[src/rtl/hp_ctrl_pkg.sv]
// Shared types and constants for the relay-computer instruction sequencer:
// FSM states, opcode classes, register codes and the control-strobe bundle.
package hp_ctrl_pkg;

   typedef enum logic [3:0] {
      RST_IDLE,
      FETCH0,
      FETCH1,
      DECODE,
      EX0,
      EX1,
      G0,
      G1,
      G2,
      G3,
      G4,
      G5,
      HALTED
   } state_t;

   typedef enum logic [3:0] {
      OPC_NOP,
      OPC_MOV8,
      OPC_SETAB,
      OPC_ALU,
      OPC_LOAD,
      OPC_STORE,
      OPC_INCXY,
      OPC_HALT,
      OPC_GOTO
   } op_class_t;

   // ALU function code presented whenever the ALU is not driving the bus
   localparam logic [2:0] ALU_IDLE = 3'b111;

   // r3 register codes; the two-bit rr code is the low half (A..D)
   localparam logic [2:0] R_A  = 3'd0;
   localparam logic [2:0] R_B  = 3'd1;
   localparam logic [2:0] R_C  = 3'd2;
   localparam logic [2:0] R_D  = 3'd3;
   localparam logic [2:0] R_M1 = 3'd4;
   localparam logic [2:0] R_M2 = 3'd5;
   localparam logic [2:0] R_X  = 3'd6;
   localparam logic [2:0] R_Y  = 3'd7;

   // Opcode match values and masks
   localparam logic [1:0] OP_MOV8_HI  = 2'b00;
   localparam logic [1:0] OP_SETAB_HI = 2'b01;
   localparam logic [1:0] OP_GOTO_HI  = 2'b11;
   localparam logic [7:0] MASK_ALU    = 8'hF0;
   localparam logic [7:0] OP_ALU      = 8'h80;
   localparam logic [7:0] MASK_LDST   = 8'hFC;
   localparam logic [7:0] OP_LOAD     = 8'h90;
   localparam logic [7:0] OP_STORE    = 8'h98;
   localparam logic [7:0] OP_INCXY    = 8'hB0;
   localparam logic [7:0] OP_HALT     = 8'hAE;

   // Complete control bundle; ld_reg/sel_reg are indexed by r3 code
   typedef struct packed {
      logic [7:0] ld_reg;
      logic [7:0] sel_reg;
      logic       ld_xy;
      logic       ld_j1;
      logic       ld_j2;
      logic       ld_inst;
      logic       ld_pc;
      logic       ld_inc;
      logic       ld_cond;
      logic       sel_m;
      logic       sel_xy;
      logic       sel_j;
      logic       sel_pc;
      logic       sel_inc;
      logic       sel_imm;
      logic       alu_en;
      logic [2:0] alu_fn;
      logic       mem_read;
      logic       mem_write;
      logic       halt;
      logic       instr_done;
   } ctrl_t;

   function automatic op_class_t decode_op(input logic [7:0] op);
      if (op[7:6] == OP_MOV8_HI)              return OPC_MOV8;
      if (op[7:6] == OP_SETAB_HI)             return OPC_SETAB;
      if (op[7:6] == OP_GOTO_HI)              return OPC_GOTO;
      if ((op & MASK_ALU) == OP_ALU)          return OPC_ALU;
      if ((op & MASK_LDST) == OP_LOAD)        return OPC_LOAD;
      if ((op & MASK_LDST) == OP_STORE)       return OPC_STORE;
      if (op == OP_INCXY)                     return OPC_INCXY;
      if (op == OP_HALT)                      return OPC_HALT;
      return OPC_NOP;
   endfunction

   function automatic logic [7:0] reg_onehot(input logic [2:0] r);
      return 8'd1 << r;
   endfunction

endpackage

[src/rtl/goto_cond.sv]
// GOTO branch condition: taken = x | s&sign | c&carry | z&zero | n&~zero,
// with cond_bits = {s, c, z, n, x} taken from inst[4:0].
module goto_cond (
   input  logic [4:0] cond_bits,
   input  logic       zero,
   input  logic       carry,
   input  logic       sign,
   output logic       taken
);

   assign taken = cond_bits[0]
                | (cond_bits[4] & sign)
                | (cond_bits[3] & carry)
                | (cond_bits[2] & zero)
                | (cond_bits[1] & ~zero);

endmodule

[src/rtl/control_sequencer.sv]
// Instruction sequencer: fetch, decode and execute micro-steps, one per clock,
// driving every load/select/memory/ALU strobe as a Moore function of the
// current state and the Inst register contents.
module control_sequencer
   import hp_ctrl_pkg::*;
(
   input  logic       clk,
   input  logic       rst_n,
   input  logic [7:0] inst,
   input  logic       zero,
   input  logic       carry,
   input  logic       sign,
   output logic       LdA,
   output logic       LdB,
   output logic       LdC,
   output logic       LdD,
   output logic       LdX,
   output logic       LdY,
   output logic       LdM1,
   output logic       LdM2,
   output logic       LdXY,
   output logic       LdJ1,
   output logic       LdJ2,
   output logic       LdInst,
   output logic       LdPC,
   output logic       LdINC,
   output logic       LdCond,
   output logic       SelA,
   output logic       SelB,
   output logic       SelC,
   output logic       SelD,
   output logic       SelX,
   output logic       SelY,
   output logic       SelM1,
   output logic       SelM2,
   output logic       SelM,
   output logic       SelXY,
   output logic       SelJ,
   output logic       SelPC,
   output logic       SelINC,
   output logic       sel_imm,
   output logic       alu_en,
   output logic [2:0] AluFunctionCode,
   output logic       MemRead,
   output logic       MemWrite,
   output logic       Halt,
   output logic       instr_done
);

   state_t    state_q;
   state_t    state_d;
   ctrl_t     ctrl;
   op_class_t op;
   logic      taken;

   assign op = decode_op(inst);

   goto_cond u_goto_cond (
      .cond_bits (inst[4:0]),
      .zero      (zero),
      .carry     (carry),
      .sign      (sign),
      .taken     (taken)
   );

   // State register; reset forces RST_IDLE so all strobes drop at once
   always_ff @(posedge clk or negedge rst_n) begin
      if (!rst_n) state_q <= RST_IDLE;
      else        state_q <= state_d;
   end

   // Next-state sequencing and per-state strobe generation
   always_comb begin
      state_d     = state_q;
      ctrl        = '0;
      ctrl.alu_fn = ALU_IDLE;
      case (state_q)
         RST_IDLE: state_d = FETCH0;
         FETCH0: begin
            ctrl.sel_pc   = 1'b1;
            ctrl.mem_read = 1'b1;
            ctrl.ld_inst  = 1'b1;
            ctrl.ld_inc   = 1'b1;
            state_d       = FETCH1;
         end
         FETCH1: begin
            ctrl.sel_inc = 1'b1;
            ctrl.ld_pc   = 1'b1;
            state_d      = DECODE;
         end
         DECODE: begin
            if (op == OPC_HALT)      state_d = HALTED;
            else if (op == OPC_GOTO) state_d = G0;
            else                     state_d = EX0;
         end
         EX0: begin
            case (op)
               OPC_MOV8: begin
                  ctrl.ld_reg = reg_onehot(inst[5:3]);
                  // Self-move leaves the bus floating, which clears the register
                  if (inst[5:3] != inst[2:0]) ctrl.sel_reg = reg_onehot(inst[2:0]);
               end
               OPC_SETAB: begin
                  ctrl.sel_imm = 1'b1;
                  ctrl.ld_reg  = reg_onehot(inst[5] ? R_B : R_A);
               end
               OPC_ALU: begin
                  ctrl.alu_en  = 1'b1;
                  ctrl.alu_fn  = inst[2:0];
                  ctrl.ld_cond = 1'b1;
                  ctrl.ld_reg  = reg_onehot(inst[3] ? R_D : R_A);
               end
               OPC_LOAD: begin
                  ctrl.sel_m    = 1'b1;
                  ctrl.mem_read = 1'b1;
                  ctrl.ld_reg   = reg_onehot({1'b0, inst[1:0]});
               end
               OPC_STORE: begin
                  ctrl.sel_m     = 1'b1;
                  ctrl.sel_reg   = reg_onehot({1'b0, inst[1:0]});
                  ctrl.mem_write = 1'b1;
               end
               OPC_INCXY: begin
                  ctrl.sel_xy = 1'b1;
                  ctrl.ld_inc = 1'b1;
               end
               default: ;
            endcase
            if (op == OPC_INCXY) begin
               state_d = EX1;
            end else begin
               ctrl.instr_done = 1'b1;
               state_d         = FETCH0;
            end
         end
         EX1: begin
            ctrl.sel_inc    = 1'b1;
            ctrl.ld_xy      = 1'b1;
            ctrl.instr_done = 1'b1;
            state_d         = FETCH0;
         end
         G0: begin
            ctrl.sel_pc   = 1'b1;
            ctrl.mem_read = 1'b1;
            ctrl.ld_j1    = 1'b1;
            ctrl.ld_inc   = 1'b1;
            state_d       = G1;
         end
         G1: begin
            ctrl.sel_inc = 1'b1;
            ctrl.ld_pc   = 1'b1;
            state_d      = G2;
         end
         G2: begin
            ctrl.sel_pc   = 1'b1;
            ctrl.mem_read = 1'b1;
            ctrl.ld_j2    = 1'b1;
            ctrl.ld_inc   = 1'b1;
            state_d       = G3;
         end
         G3: begin
            ctrl.sel_inc = 1'b1;
            ctrl.ld_pc   = 1'b1;
            state_d      = G4;
         end
         G4: begin
            // Call form saves the return address (PC) into XY
            if (inst[5]) begin
               ctrl.sel_pc = 1'b1;
               ctrl.ld_xy  = 1'b1;
            end
            state_d = G5;
         end
         G5: begin
            if (taken) begin
               ctrl.sel_j = 1'b1;
               ctrl.ld_pc = 1'b1;
            end
            ctrl.instr_done = 1'b1;
            state_d         = FETCH0;
         end
         HALTED: begin
            ctrl.halt = 1'b1;
            state_d   = HALTED;
         end
         default: state_d = RST_IDLE;
      endcase
   end

   assign LdA             = ctrl.ld_reg[R_A];
   assign LdB             = ctrl.ld_reg[R_B];
   assign LdC             = ctrl.ld_reg[R_C];
   assign LdD             = ctrl.ld_reg[R_D];
   assign LdM1            = ctrl.ld_reg[R_M1];
   assign LdM2            = ctrl.ld_reg[R_M2];
   assign LdX             = ctrl.ld_reg[R_X];
   assign LdY             = ctrl.ld_reg[R_Y];
   assign SelA            = ctrl.sel_reg[R_A];
   assign SelB            = ctrl.sel_reg[R_B];
   assign SelC            = ctrl.sel_reg[R_C];
   assign SelD            = ctrl.sel_reg[R_D];
   assign SelM1           = ctrl.sel_reg[R_M1];
   assign SelM2           = ctrl.sel_reg[R_M2];
   assign SelX            = ctrl.sel_reg[R_X];
   assign SelY            = ctrl.sel_reg[R_Y];
   assign LdXY            = ctrl.ld_xy;
   assign LdJ1            = ctrl.ld_j1;
   assign LdJ2            = ctrl.ld_j2;
   assign LdInst          = ctrl.ld_inst;
   assign LdPC            = ctrl.ld_pc;
   assign LdINC           = ctrl.ld_inc;
   assign LdCond          = ctrl.ld_cond;
   assign SelM            = ctrl.sel_m;
   assign SelXY           = ctrl.sel_xy;
   assign SelJ            = ctrl.sel_j;
   assign SelPC           = ctrl.sel_pc;
   assign SelINC          = ctrl.sel_inc;
   assign sel_imm         = ctrl.sel_imm;
   assign alu_en          = ctrl.alu_en;
   assign AluFunctionCode = ctrl.alu_fn;
   assign MemRead         = ctrl.mem_read;
   assign MemWrite        = ctrl.mem_write;
   assign Halt            = ctrl.halt;
   assign instr_done      = ctrl.instr_done;

endmodule
[config.mk]
export PLATFORM = asap7
export DESIGN_NAME = control_sequencer
export DESIGN_NICKNAME = d
export VERILOG_FILES = /design/src/rtl/hp_ctrl_pkg.sv /design/src/rtl/goto_cond.sv /design/src/rtl/control_sequencer.sv
export SDC_FILE = /design/constraint.sdc
export NUM_CORES = 1
export LEC_CHECK = 0
export ABC_CLOCK_PERIOD_IN_PS = 390
export CORE_MARGIN = 0.5
export CORE_UTILIZATION = 25
export CORNER = WC
export DETAILED_ROUTE_END_ITERATION = 8
export DONT_BUFFER_PORTS = 1
export HOLD_SLACK_MARGIN = 3.0
export PLACE_DENSITY = 0.51
export RECOVER_POWER = 25
export SLEW_MARGIN = 20
export SYNTH_ARGS = -nofsm -noshare
export SYNTH_HDL_FRONTEND = slang
export SYNTH_SLANG_ARGS = --single-unit
[constraint.sdc]
# times in ps, capacitances in fF
create_clock -name clk -period 390 [get_ports clk]
set_input_delay 78 -clock clk [delete_from_list [all_inputs] [get_ports clk]]
set_output_delay 78 -clock clk [all_outputs]
set_load 5 [all_outputs]
==> results of run 1 <==
through the flow:
step / power [mW] / TNS (ps) / setup WS [ps]
floorplan: 0.140 / -227 / -43.0
global placement: 0.153 / -200 / -21.9
detailed placement: 0.154 / -224 / -24.0
CTS: 0.181 / -1889 / -69.0
global route: 0.190 / -2278 / -79.2
finish: 0.184 / -1954 / -72.3
cell usage in the layout (no fill, tap or decap), types with 4 or more instances in the layout:
master	n
BUFx3	8
INVx1	10
AO32x2	4
OR3x1	9
AND2x2	5
BUFx2	20
BUFx6f	6
TIEHIx1	4
DFFASRHQNx1	4
OR2x2	5
AND2x4	5
AND3x1	9
NOR2x2	4
OA211x2	4
AO21x1	5
AND4x2	9
AND4x1	5
worst min path at each step:
stage,to,slack [ps],cells past startpoint
4_1_cts,state_q[3],20,1
2_1_floorplan,state_q[0],50,0
5_1_grt,state_q[3],19,1
6_report,state_q[3],19,1
3_5_place_dp,state_q[1],50,0
3_3_place_gp,state_q[1],50,0
layout make-up:
| class | count | share of cell area |
|---|---|---|
| clock buffer | 3 | 0.0113 |
| inverter | 16 | 0.0492 |
| multi-input combinational | 103 | 0.615 |
| sequential | 4 | 0.0787 |
| tap | 56 | 0.0847 |
| tie | 4 | 0.00908 |
| timing repair buffer | 32 | 0.152 |
routing by layer:
layer,global-route usage,up-vias,part of all wire
M1,-,546,-
M2,0.141,771,0.35
M3,0.142,117,0.50
M4,0.0355,28,0.11
M5,0.0135,0,0.037
M6,0,0,0
M7,0,-,0
worst max-delay path: cells and delay by family, from the launching register on:
kind / cells / cell delay (ps)
simple gates: 2 / 127
flops: 1 / 90
compound gates: 1 / 64
buf+inv: 2 / 50
power groups by stage:
stage	Sequential [mW]	Clock (mW)	Combinational, mW
4_1_cts	0.0202	0.00980	0.151
5_1_grt	0.0204	0.0104	0.159
6_report	0.0202	0.00989	0.154
3_3_place_gp	0.0203	0	0.133
3_5_place_dp	0.0203	0	0.133
2_1_floorplan	0.0174	0	0.122
kinds of logic after synthesis:
group / Yosys count / share of synthesized area
buffers and inverters: 36 / 0.184
xor gates and xnor gates: 4 / 0.0421
and+or+nand+nor: 72 / 0.473
DFF: 4 / 0.0996
other: 1 / 0.00287
AOI/OAI and AO/OA: 27 / 0.198
timing repair:
item	in CTS	in global routing
hold endpoints to repair	4	0
hold buffers	1	0
setup buffers	5	1
pin swaps	21	2
setup endpoints to repair	37	37
gates resized for setup	31	4
==> reports/metrics.cfg, run 1 <==
[layout]
fin_nets = 177
postLayoutCoreUtil = 0.330
seq_area_um2 = 1.52
syn2layout_area_growth_pct = 26.6
drive_gt1_frac = 0.599
antennaDiodeCount = 0
largest_register_ffs = 4
fillers = 290
final_area_um2 = 19.3
final_cells = 218
top_regs = state_q (4)
largest-register = state_q
multiInputGateArea_um2 = 11.9

[status]
violations = negative setup slack
status = finished with violations

[critical_path]
reg2reg_slack_ps = 26
worstSetupPathType = flop to primary output
crit_fanout = 6
startpoint = state_q[2]
crit_path_top_delay_cell = DFFASRHQNx1
required_ps = 312
rr_endpoint = state_q[2]
cp_common_cell = AND4x2
setup.worst_path.end_class = primary output
ff2ff_path_depth = 6
crit_chain = BUFx6f > INVx8 > AND4x2 > AND4x2 > AO32x2
max_stage_delay_ps = 90
startpoint_type = flop
r2r_start = state_q[1]
cp_data_arrival_time_ps = 384
crit_end = LdC

[timing]
fin_crit_ps = 462
hold_viol_final = 0
slew_headroom = 0.717
final-setup-viol-count = 36
max_clock_freq_ghz = 2.16
post-route-period-util = 1.19
hold-worst-slack_ps = 19.4
fin_skew_ps = 2.91
worst_slew_pin_slew_ps = 90.6
maxSlewViolCount = 0
fin_ws_ps = -72.3
rsz0062_at_grt = true

[route]
m2Wirelength_um = 150
ant_nets = 0
dr.pass1.iters = 2
via_per_inst = 6.71
routed-wl-m3_um = 213
wl_um = 429
drc = 0
wl_per_cell_um = 1.97
wl_m4_um = 48
num_vias = 1462
drtIter0Drc = 52

[synth]
syn_inst = 144
syn_area_um2 = 15.2
synth_top_area_share = 0.0996
ys_seq_elements = 4
synth_largest_area_cell = DFFASRHQNx1
async_flop_share = 1.00
synth_area_leaders = DFFASRHQNx1 10%, AND3x1 7.5%, AND2x2 5.7%
synth_flop_cell = DFFASRHQNx1
seq_area_frac_synth = 0.0996
synth.distinct_cells = 37
synth.avg_cell_area_um2 = 0.106
ys_warn_count = 1
synth.most_common_cell = INVx1
synth_common_cells = 14 x INVx1, 13 x AND3x1, 10 x AND2x2, 10 x OR3x1

[floorplan]
pin_count = 50
core-area_um2 = 58.4
start_util = 0.261
rows = 28
die_h_um = 8.80
dieWidth_um = 8.80
floorplan.die_area_um2 = 77.5

[grt]
first_global_vias = 1414
grt-ovfl-total = 0
grt_max_degree = 16
grt_usage = 0.0689
grt_pass1_wl_um = 678

[placement]
hpwl_um = 325
placedCellCount = 208
placed_cell_area_um2 = 17.6
place_congestion = 0.504
io_buffers = 0

[power]
ir_drop_uv = 1690
pwr-share-comb = 0.836
p_clk_frac = 0.054
p_seq_frac = 0.110
power.switching_mw = 0.0891
internal-power_mw = 0.0945
switching_share = 0.485
p_leak_nw = 266
power.density_nw_per_um2 = 9540

[clock_network]
cts-buffers-inserted = 3
clk_latency_ps = 51
cts_buffer_depth = 2
root_buffer = BUFx2
cts_tree = built
cts.clk_slew.worst_paths_ps = 16
cts.sinks = 4
cts_max_level = 1

[worst_hold_path]
hold_class = primary input to async pin

[job]
maxCapViolations = 0

Note: power is estimated with default switching activity, not from simulation.
==> run 2: changes to the inputs <==
- CELL_PAD_IN_SITES_DETAIL_PLACEMENT: not set -> 1
- CELL_PAD_IN_SITES_GLOBAL_PLACEMENT: not set -> 2
- PLACE_DENSITY: 0.51 -> 0.72
==> run 2 against run 1 <==
The flow still finishes with violations (negative setup slack). Combinational power about the same. Clock skew down 0.87 ps. Via count increased by 0.21%. Non-clock buffer count up 4. Critical endpoint is now SelM1.
==> reports/metrics.cfg, run 2 (synthesized netlist as in run 1, its figures left out) <==
[critical_path]
startpoint_type = flop
r2r_start = state_q[2]
startpoint = state_q[2]
required_ps = 312  ; about the same
crit_fanout = 6  ; unchanged
cp_data_arrival_time_ps = 387  ; +3 ps
setup.worst_path.end_class = primary output
worstSetupPathType = flop to primary output

[floorplan]
floorplan.die_area_um2 = 77.5  ; unchanged
pin_count = 50  ; unchanged
rows = 28  ; unchanged
start_util = 0.261  ; unchanged
die_h_um = 8.80  ; unchanged
core-area_um2 = 58.4  ; unchanged
dieWidth_um = 8.80  ; unchanged

[power]
power.density_nw_per_um2 = 9290  ; -2.6%
ir_drop_uv = 1780  ; +5.1%
p_leak_nw = 285  ; +6.9%

[route]
wl_um = 452  ; +5.4%
topRoutingLayerUsed = M5
wl_per_cell_um = 2.04  ; +3.5%
drtIter0Drc = 31  ; -40%
m2Wirelength_um = 163  ; +8.7%
ant_nets = 0  ; unchanged
drc = 0  ; unchanged
num_vias = 1465  ; +0.21%
routed-wl-m3_um = 225  ; +5.6%
dr.pass1.iters = 3  ; +1
wl_m4_um = 46  ; -4.2%
via_per_inst = 6.60  ; -1.6%

[timing]
hold-worst-slack_ps = 20.7  ; +1.30 ps
fin_crit_ps = 465  ; +2.71 ps
fin_ws_ps = -75.0  ; -2.71 ps
maxSlewViolCount = 0  ; unchanged
slew_headroom = 0.726  ; +0.00958
rsz0062_at_grt = true
final-setup-viol-count = 36  ; unchanged
max_clock_freq_ghz = 2.15  ; -0.58%
fin_skew_ps = 2.05  ; -0.867 ps
worst_slew_pin_slew_ps = 87.6  ; -3.06 ps
hold_viol_final = 0  ; unchanged
post-route-period-util = 1.19  ; +0.00696

[grt]
first_global_vias = 1447  ; +2.3%
grt-ovfl-total = 0  ; unchanged
grt_usage = 0.0704  ; +0.00153
grt_pass1_wl_um = 697  ; +2.8%
grt_max_degree = 16  ; unchanged

[layout]
syn2layout_area_growth_pct = 30.1
layout_commonest_cell = BUFx2
largest-register = state_q
antennaDiodeCount = 0  ; unchanged
postLayoutCoreUtil = 0.339  ; +0.00899
fin_nets = 181  ; +2.3%
fillers = 367  ; +27%
final_area_um2 = 19.8  ; +2.7%
layout_common_cells = 25 x BUFx2, 10 x INVx1, 9 x OR3x1, 9 x AND3x1, 9 x AND4x2
top_regs = state_q (4)
drive_gt1_frac = 0.614  ; +0.0157
largest_register_ffs = 4  ; unchanged

[clock_network]
cts-buffers-inserted = 3  ; unchanged
clk_latency_ps = 50  ; about the same
root_buffer = BUFx2
cts_max_level = 1  ; unchanged
cts.clk_slew.worst_paths_ps = 15  ; about the same
cts_tree = built
cts.sinks = 4  ; unchanged
cts_buffer_depth = 2  ; unchanged

[job]
maxCapViolations = 0  ; unchanged

[placement]
placed_cell_area_um2 = 17.8  ; +0.83%
hpwl_um = 351  ; +8.0%
io_buffers = 0  ; unchanged
place_congestion = 0.517  ; +2.6%

[status]
status = finished with violations
violations = negative setup slack

[worst_hold_path]
hold_class = primary input to async pin

## run 2: power by group
| part | internal [mW] | leakage (nW) | switching [mW] | total, mW |
|---|---|---|---|---|
| logic | 0.0726 | 273 | 0.0809 | 0.154 |
| clock network | 0.00602 | 2.83 | 0.00388 | 0.00991 |
| registers | 0.0154 | 9.25 | 0.00484 | 0.0202 |
## run 2: path summary, 6_finish.rpt
path / end / slack [ps] / cells past startpoint
max reg2reg: state_q[2] / 4 / 7
min reg2reg: state_q[3] / 169 / 3
min: state_q[2] / 21 / 1
max in group asynchronous: state_q[3] / 356 / 1
max: SelM1 / -75 / 5
min in group clk: state_q[1] / 90 / 3
## run 2: what timing repair did
item / in CTS / in global routing
pin swaps: 14 / 4
setup buffers: 4 / 3
gates resized for setup: 29 / 11
gates cloned: 0 / 0
hold buffers: 1 / 0
endpoints found under the setup margin: 37 / 37
hold endpoints to repair: 4 / 0
## run 2: stage by stage
stage,instances,power (mW),TNS (ps),worst slack [ps]
after global placement,211,0.154,-187,-20.9
after global routing,222,0.190,-2417,-84.2
after detailed placement,211,0.156,-298,-28.3
after CTS,219,0.178,-2051,-74.7
after floorplan,147,0.140,-227,-43.0
final,222,0.184,-2058,-75.0
## run 2: metal layers
metal	global-route usage	up-vias
M1	-	554
M2	0.146	788
M3	0.146	96
M4	0.0339	27
M5	0.0129	0
M6	0	0
M7	0	-
## run 2: area by class of cell
cell class	instances	area, um2	area share
Sequential cell	4	1.52	0.0766
Tap cell	56	1.63	0.0825
Clock buffer	3	0.219	0.0110
Timing Repair Buffer	36	3.38	0.171
Multi-Input combinational cell	103	12.0	0.604
Tie cell	4	0.175	0.00884
Inverter	16	0.919	0.0464
## run 2: critical path, stage by stage, from the launching register on
cell,delay [ps]
DFFASRHQNx1,95
BUFx6f,41
INVx8,11
AND4x2,62
BUFx2,50
AND4x2,76
==> run 3: changes to the inputs <==
- REMOVE_ABC_BUFFERS: not set -> 1
==> run 3 against run 2 <==
The flow still finishes with violations (negative setup slack). Register-to-register slack improved by 10 ps. Critical path type unchanged. Final cell count rose by 1.4%. Wire length rose by 3.1%. Largest cell class unchanged. Critical path depth did not move. Utilization fell by 0.32 points.
==> reports/metrics.cfg, run 3 (synthesized netlist as in run 1, its figures left out) <==
[worst_hold_path]
hold_class = primary input to async pin

[grt]
grt-ovfl-total = 0  ; unchanged
grt_usage = 0.0766  ; +0.00616
first_global_vias = 1514  ; +4.6%
grt_pass1_wl_um = 755  ; +8.3%
grt_max_degree = 16  ; unchanged

[layout]
antennaDiodeCount = 0  ; unchanged
syn2layout_area_growth_pct = 28.8
postLayoutCoreUtil = 0.336  ; -0.00325
largest_register_ffs = 4  ; unchanged
drive_gt1_frac = 0.609  ; -0.00499
top_regs = state_q (4)
layout_commonest_cell = BUFx2
fin_nets = 184  ; +1.7%
largest-register = state_q
fillers = 377  ; +2.7%
layout_common_cells = 21 x BUFx2, 15 x BUFx3, 11 x INVx1

[placement]
place_congestion = 0.578  ; +12%
hpwl_um = 368  ; +4.9%
io_buffers = 0  ; unchanged
post-place-ws_ps = -25.0  ; +3.25 ps

[route]
drc = 0  ; unchanged
wl_per_cell_um = 2.07  ; +1.7%
num_vias = 1524  ; +4.0%
drtIter0Drc = 28  ; -9.7%
dr.pass1.iters = 3  ; unchanged
wl_um = 466  ; +3.1%
ant_nets = 0  ; unchanged
via_per_inst = 6.77  ; +2.6%

[timing]
slew_headroom = 0.779  ; +0.0525
rsz0062_at_grt = true
max_clock_freq_ghz = 2.16  ; +0.48%
worst_slew_pin_slew_ps = 70.8  ; -16.8 ps
post-route-period-util = 1.19  ; -0.00565
final-setup-viol-count = 37  ; +2.8%
fin_crit_ps = 463  ; -2.20 ps
finalSetupTns_ps = -1872  ; +186 ps
fin_skew_ps = 2.15  ; +0.103 ps
fin_ws_ps = -72.8  ; +2.20 ps
hold_viol_final = 0  ; unchanged
maxSlewViolCount = 0  ; unchanged

[floorplan]
die_h_um = 8.80  ; unchanged
dieWidth_um = 8.80  ; unchanged
core-area_um2 = 58.4  ; unchanged
floorplan.die_area_um2 = 77.5  ; unchanged
start_util = 0.261  ; unchanged
rows = 28  ; unchanged
pin_count = 50  ; unchanged

[clock_network]
cts-buffers-inserted = 3  ; unchanged
clk_latency_ps = 52  ; about the same
cts_tree = built
cts_max_level = 1  ; unchanged
root_buffer = BUFx2
cts.sinks = 4  ; unchanged
cts.clk_slew.worst_paths_ps = 16  ; about the same
cts_buffer_depth = 2  ; unchanged

[critical_path]
r2r_start = state_q[0]
setup.worst_path.end_class = primary output
reg2reg_slack_ps = 15  ; +10 ps
worstSetupPathType = flop to primary output
cp_data_arrival_time_ps = 385  ; -2 ps
ff2ff_path_depth = 7  ; unchanged
crit_fanout = 6  ; unchanged
startpoint_type = flop
required_ps = 312  ; about the same
rr_endpoint = state_q[1]

[power]
power.density_nw_per_um2 = 9500  ; +2.3%
ir_drop_uv = 1850  ; +4.0%
p_leak_nw = 279  ; -2.0%

[job]
maxCapViolations = 0  ; unchanged

[status]
violations = negative setup slack
status = finished with violations

[run 3: cell types whose count changed in the layout (fill, tap and decap cells not counted), sizes merged]
cell | before | now
BUF | 39 | 42
[run 3: worst max-delay path by stage]
| stage | end | cells past startpoint | start | slack, ps |
|---|---|---|---|---|
| floorplan | LdCond | 4 | state_q[3] | -78 |
| global placement | LdC | 5 | state_q[2] | -20 |
| detailed placement | LdC | 5 | state_q[2] | -25 |
| CTS | SelM1 | 5 | state_q[2] | -73 |
| global route | LdX | 5 | state_q[2] | -82 |
| finish | LdX | 5 | state_q[2] | -73 |
[run 3: layer usage]
layer  part of all wire  wire (um)  global-route usage
M4                 0.10         48              0.0339
M2                 0.38        177               0.163
M3                 0.50        231               0.160
M5                0.019          9              0.0101
M6                    0          0                   0
M7                    0          0                   0
[run 3: stage by stage]
| stage | cells | cell area, um2 | total power, mW | hold slack, ps |
|---|---|---|---|---|
| floorplan | 127 | 13.4 | 0.118 | 49.8 |
| global placement | 215 | 17.7 | 0.158 | 49.8 |
| detailed placement | 215 | 17.7 | 0.160 | 49.9 |
| CTS | 223 | 19.1 | 0.186 | 20.1 |
| global route | 225 | 19.6 | 0.194 | 19.4 |
| finish | 225 | 19.6 | 0.186 | 19.9 |
[run 3: area by class of cell]
class / instances / area [um2] / share of cell area
Clock buffer: 3 / 0.219 / 0.0112
Multi-Input combinational cell: 103 / 11.6 / 0.591
Inverter: 16 / 0.860 / 0.0439
Timing Repair Buffer: 39 / 3.62 / 0.184
Tap cell: 56 / 1.63 / 0.0833
Sequential cell: 4 / 1.52 / 0.0773
Tie cell: 4 / 0.175 / 0.00892
[run 3: power breakdown]
group          switching [mW]  leakage (nW)  internal, mW
Clock                 0.00423          2.83       0.00603
Sequential            0.00401          9.25        0.0154
Combinational          0.0802           267        0.0762
[run 3: what timing repair did]
action	CTS	global route
pin swaps	16	6
endpoints found under the hold margin	4	0
endpoints found under the setup margin	37	37
resized for setup	32	9
hold buffers	1	0
setup buffers	4	2
[run 3: worst max-delay path, cell delays in order, from the launching register on]
cell and delay, ps:
DFFASRHQNx1 91, BUFx6f 41, INVx8 11, AND4x2 64
AND4x2 62, AND3x2 62
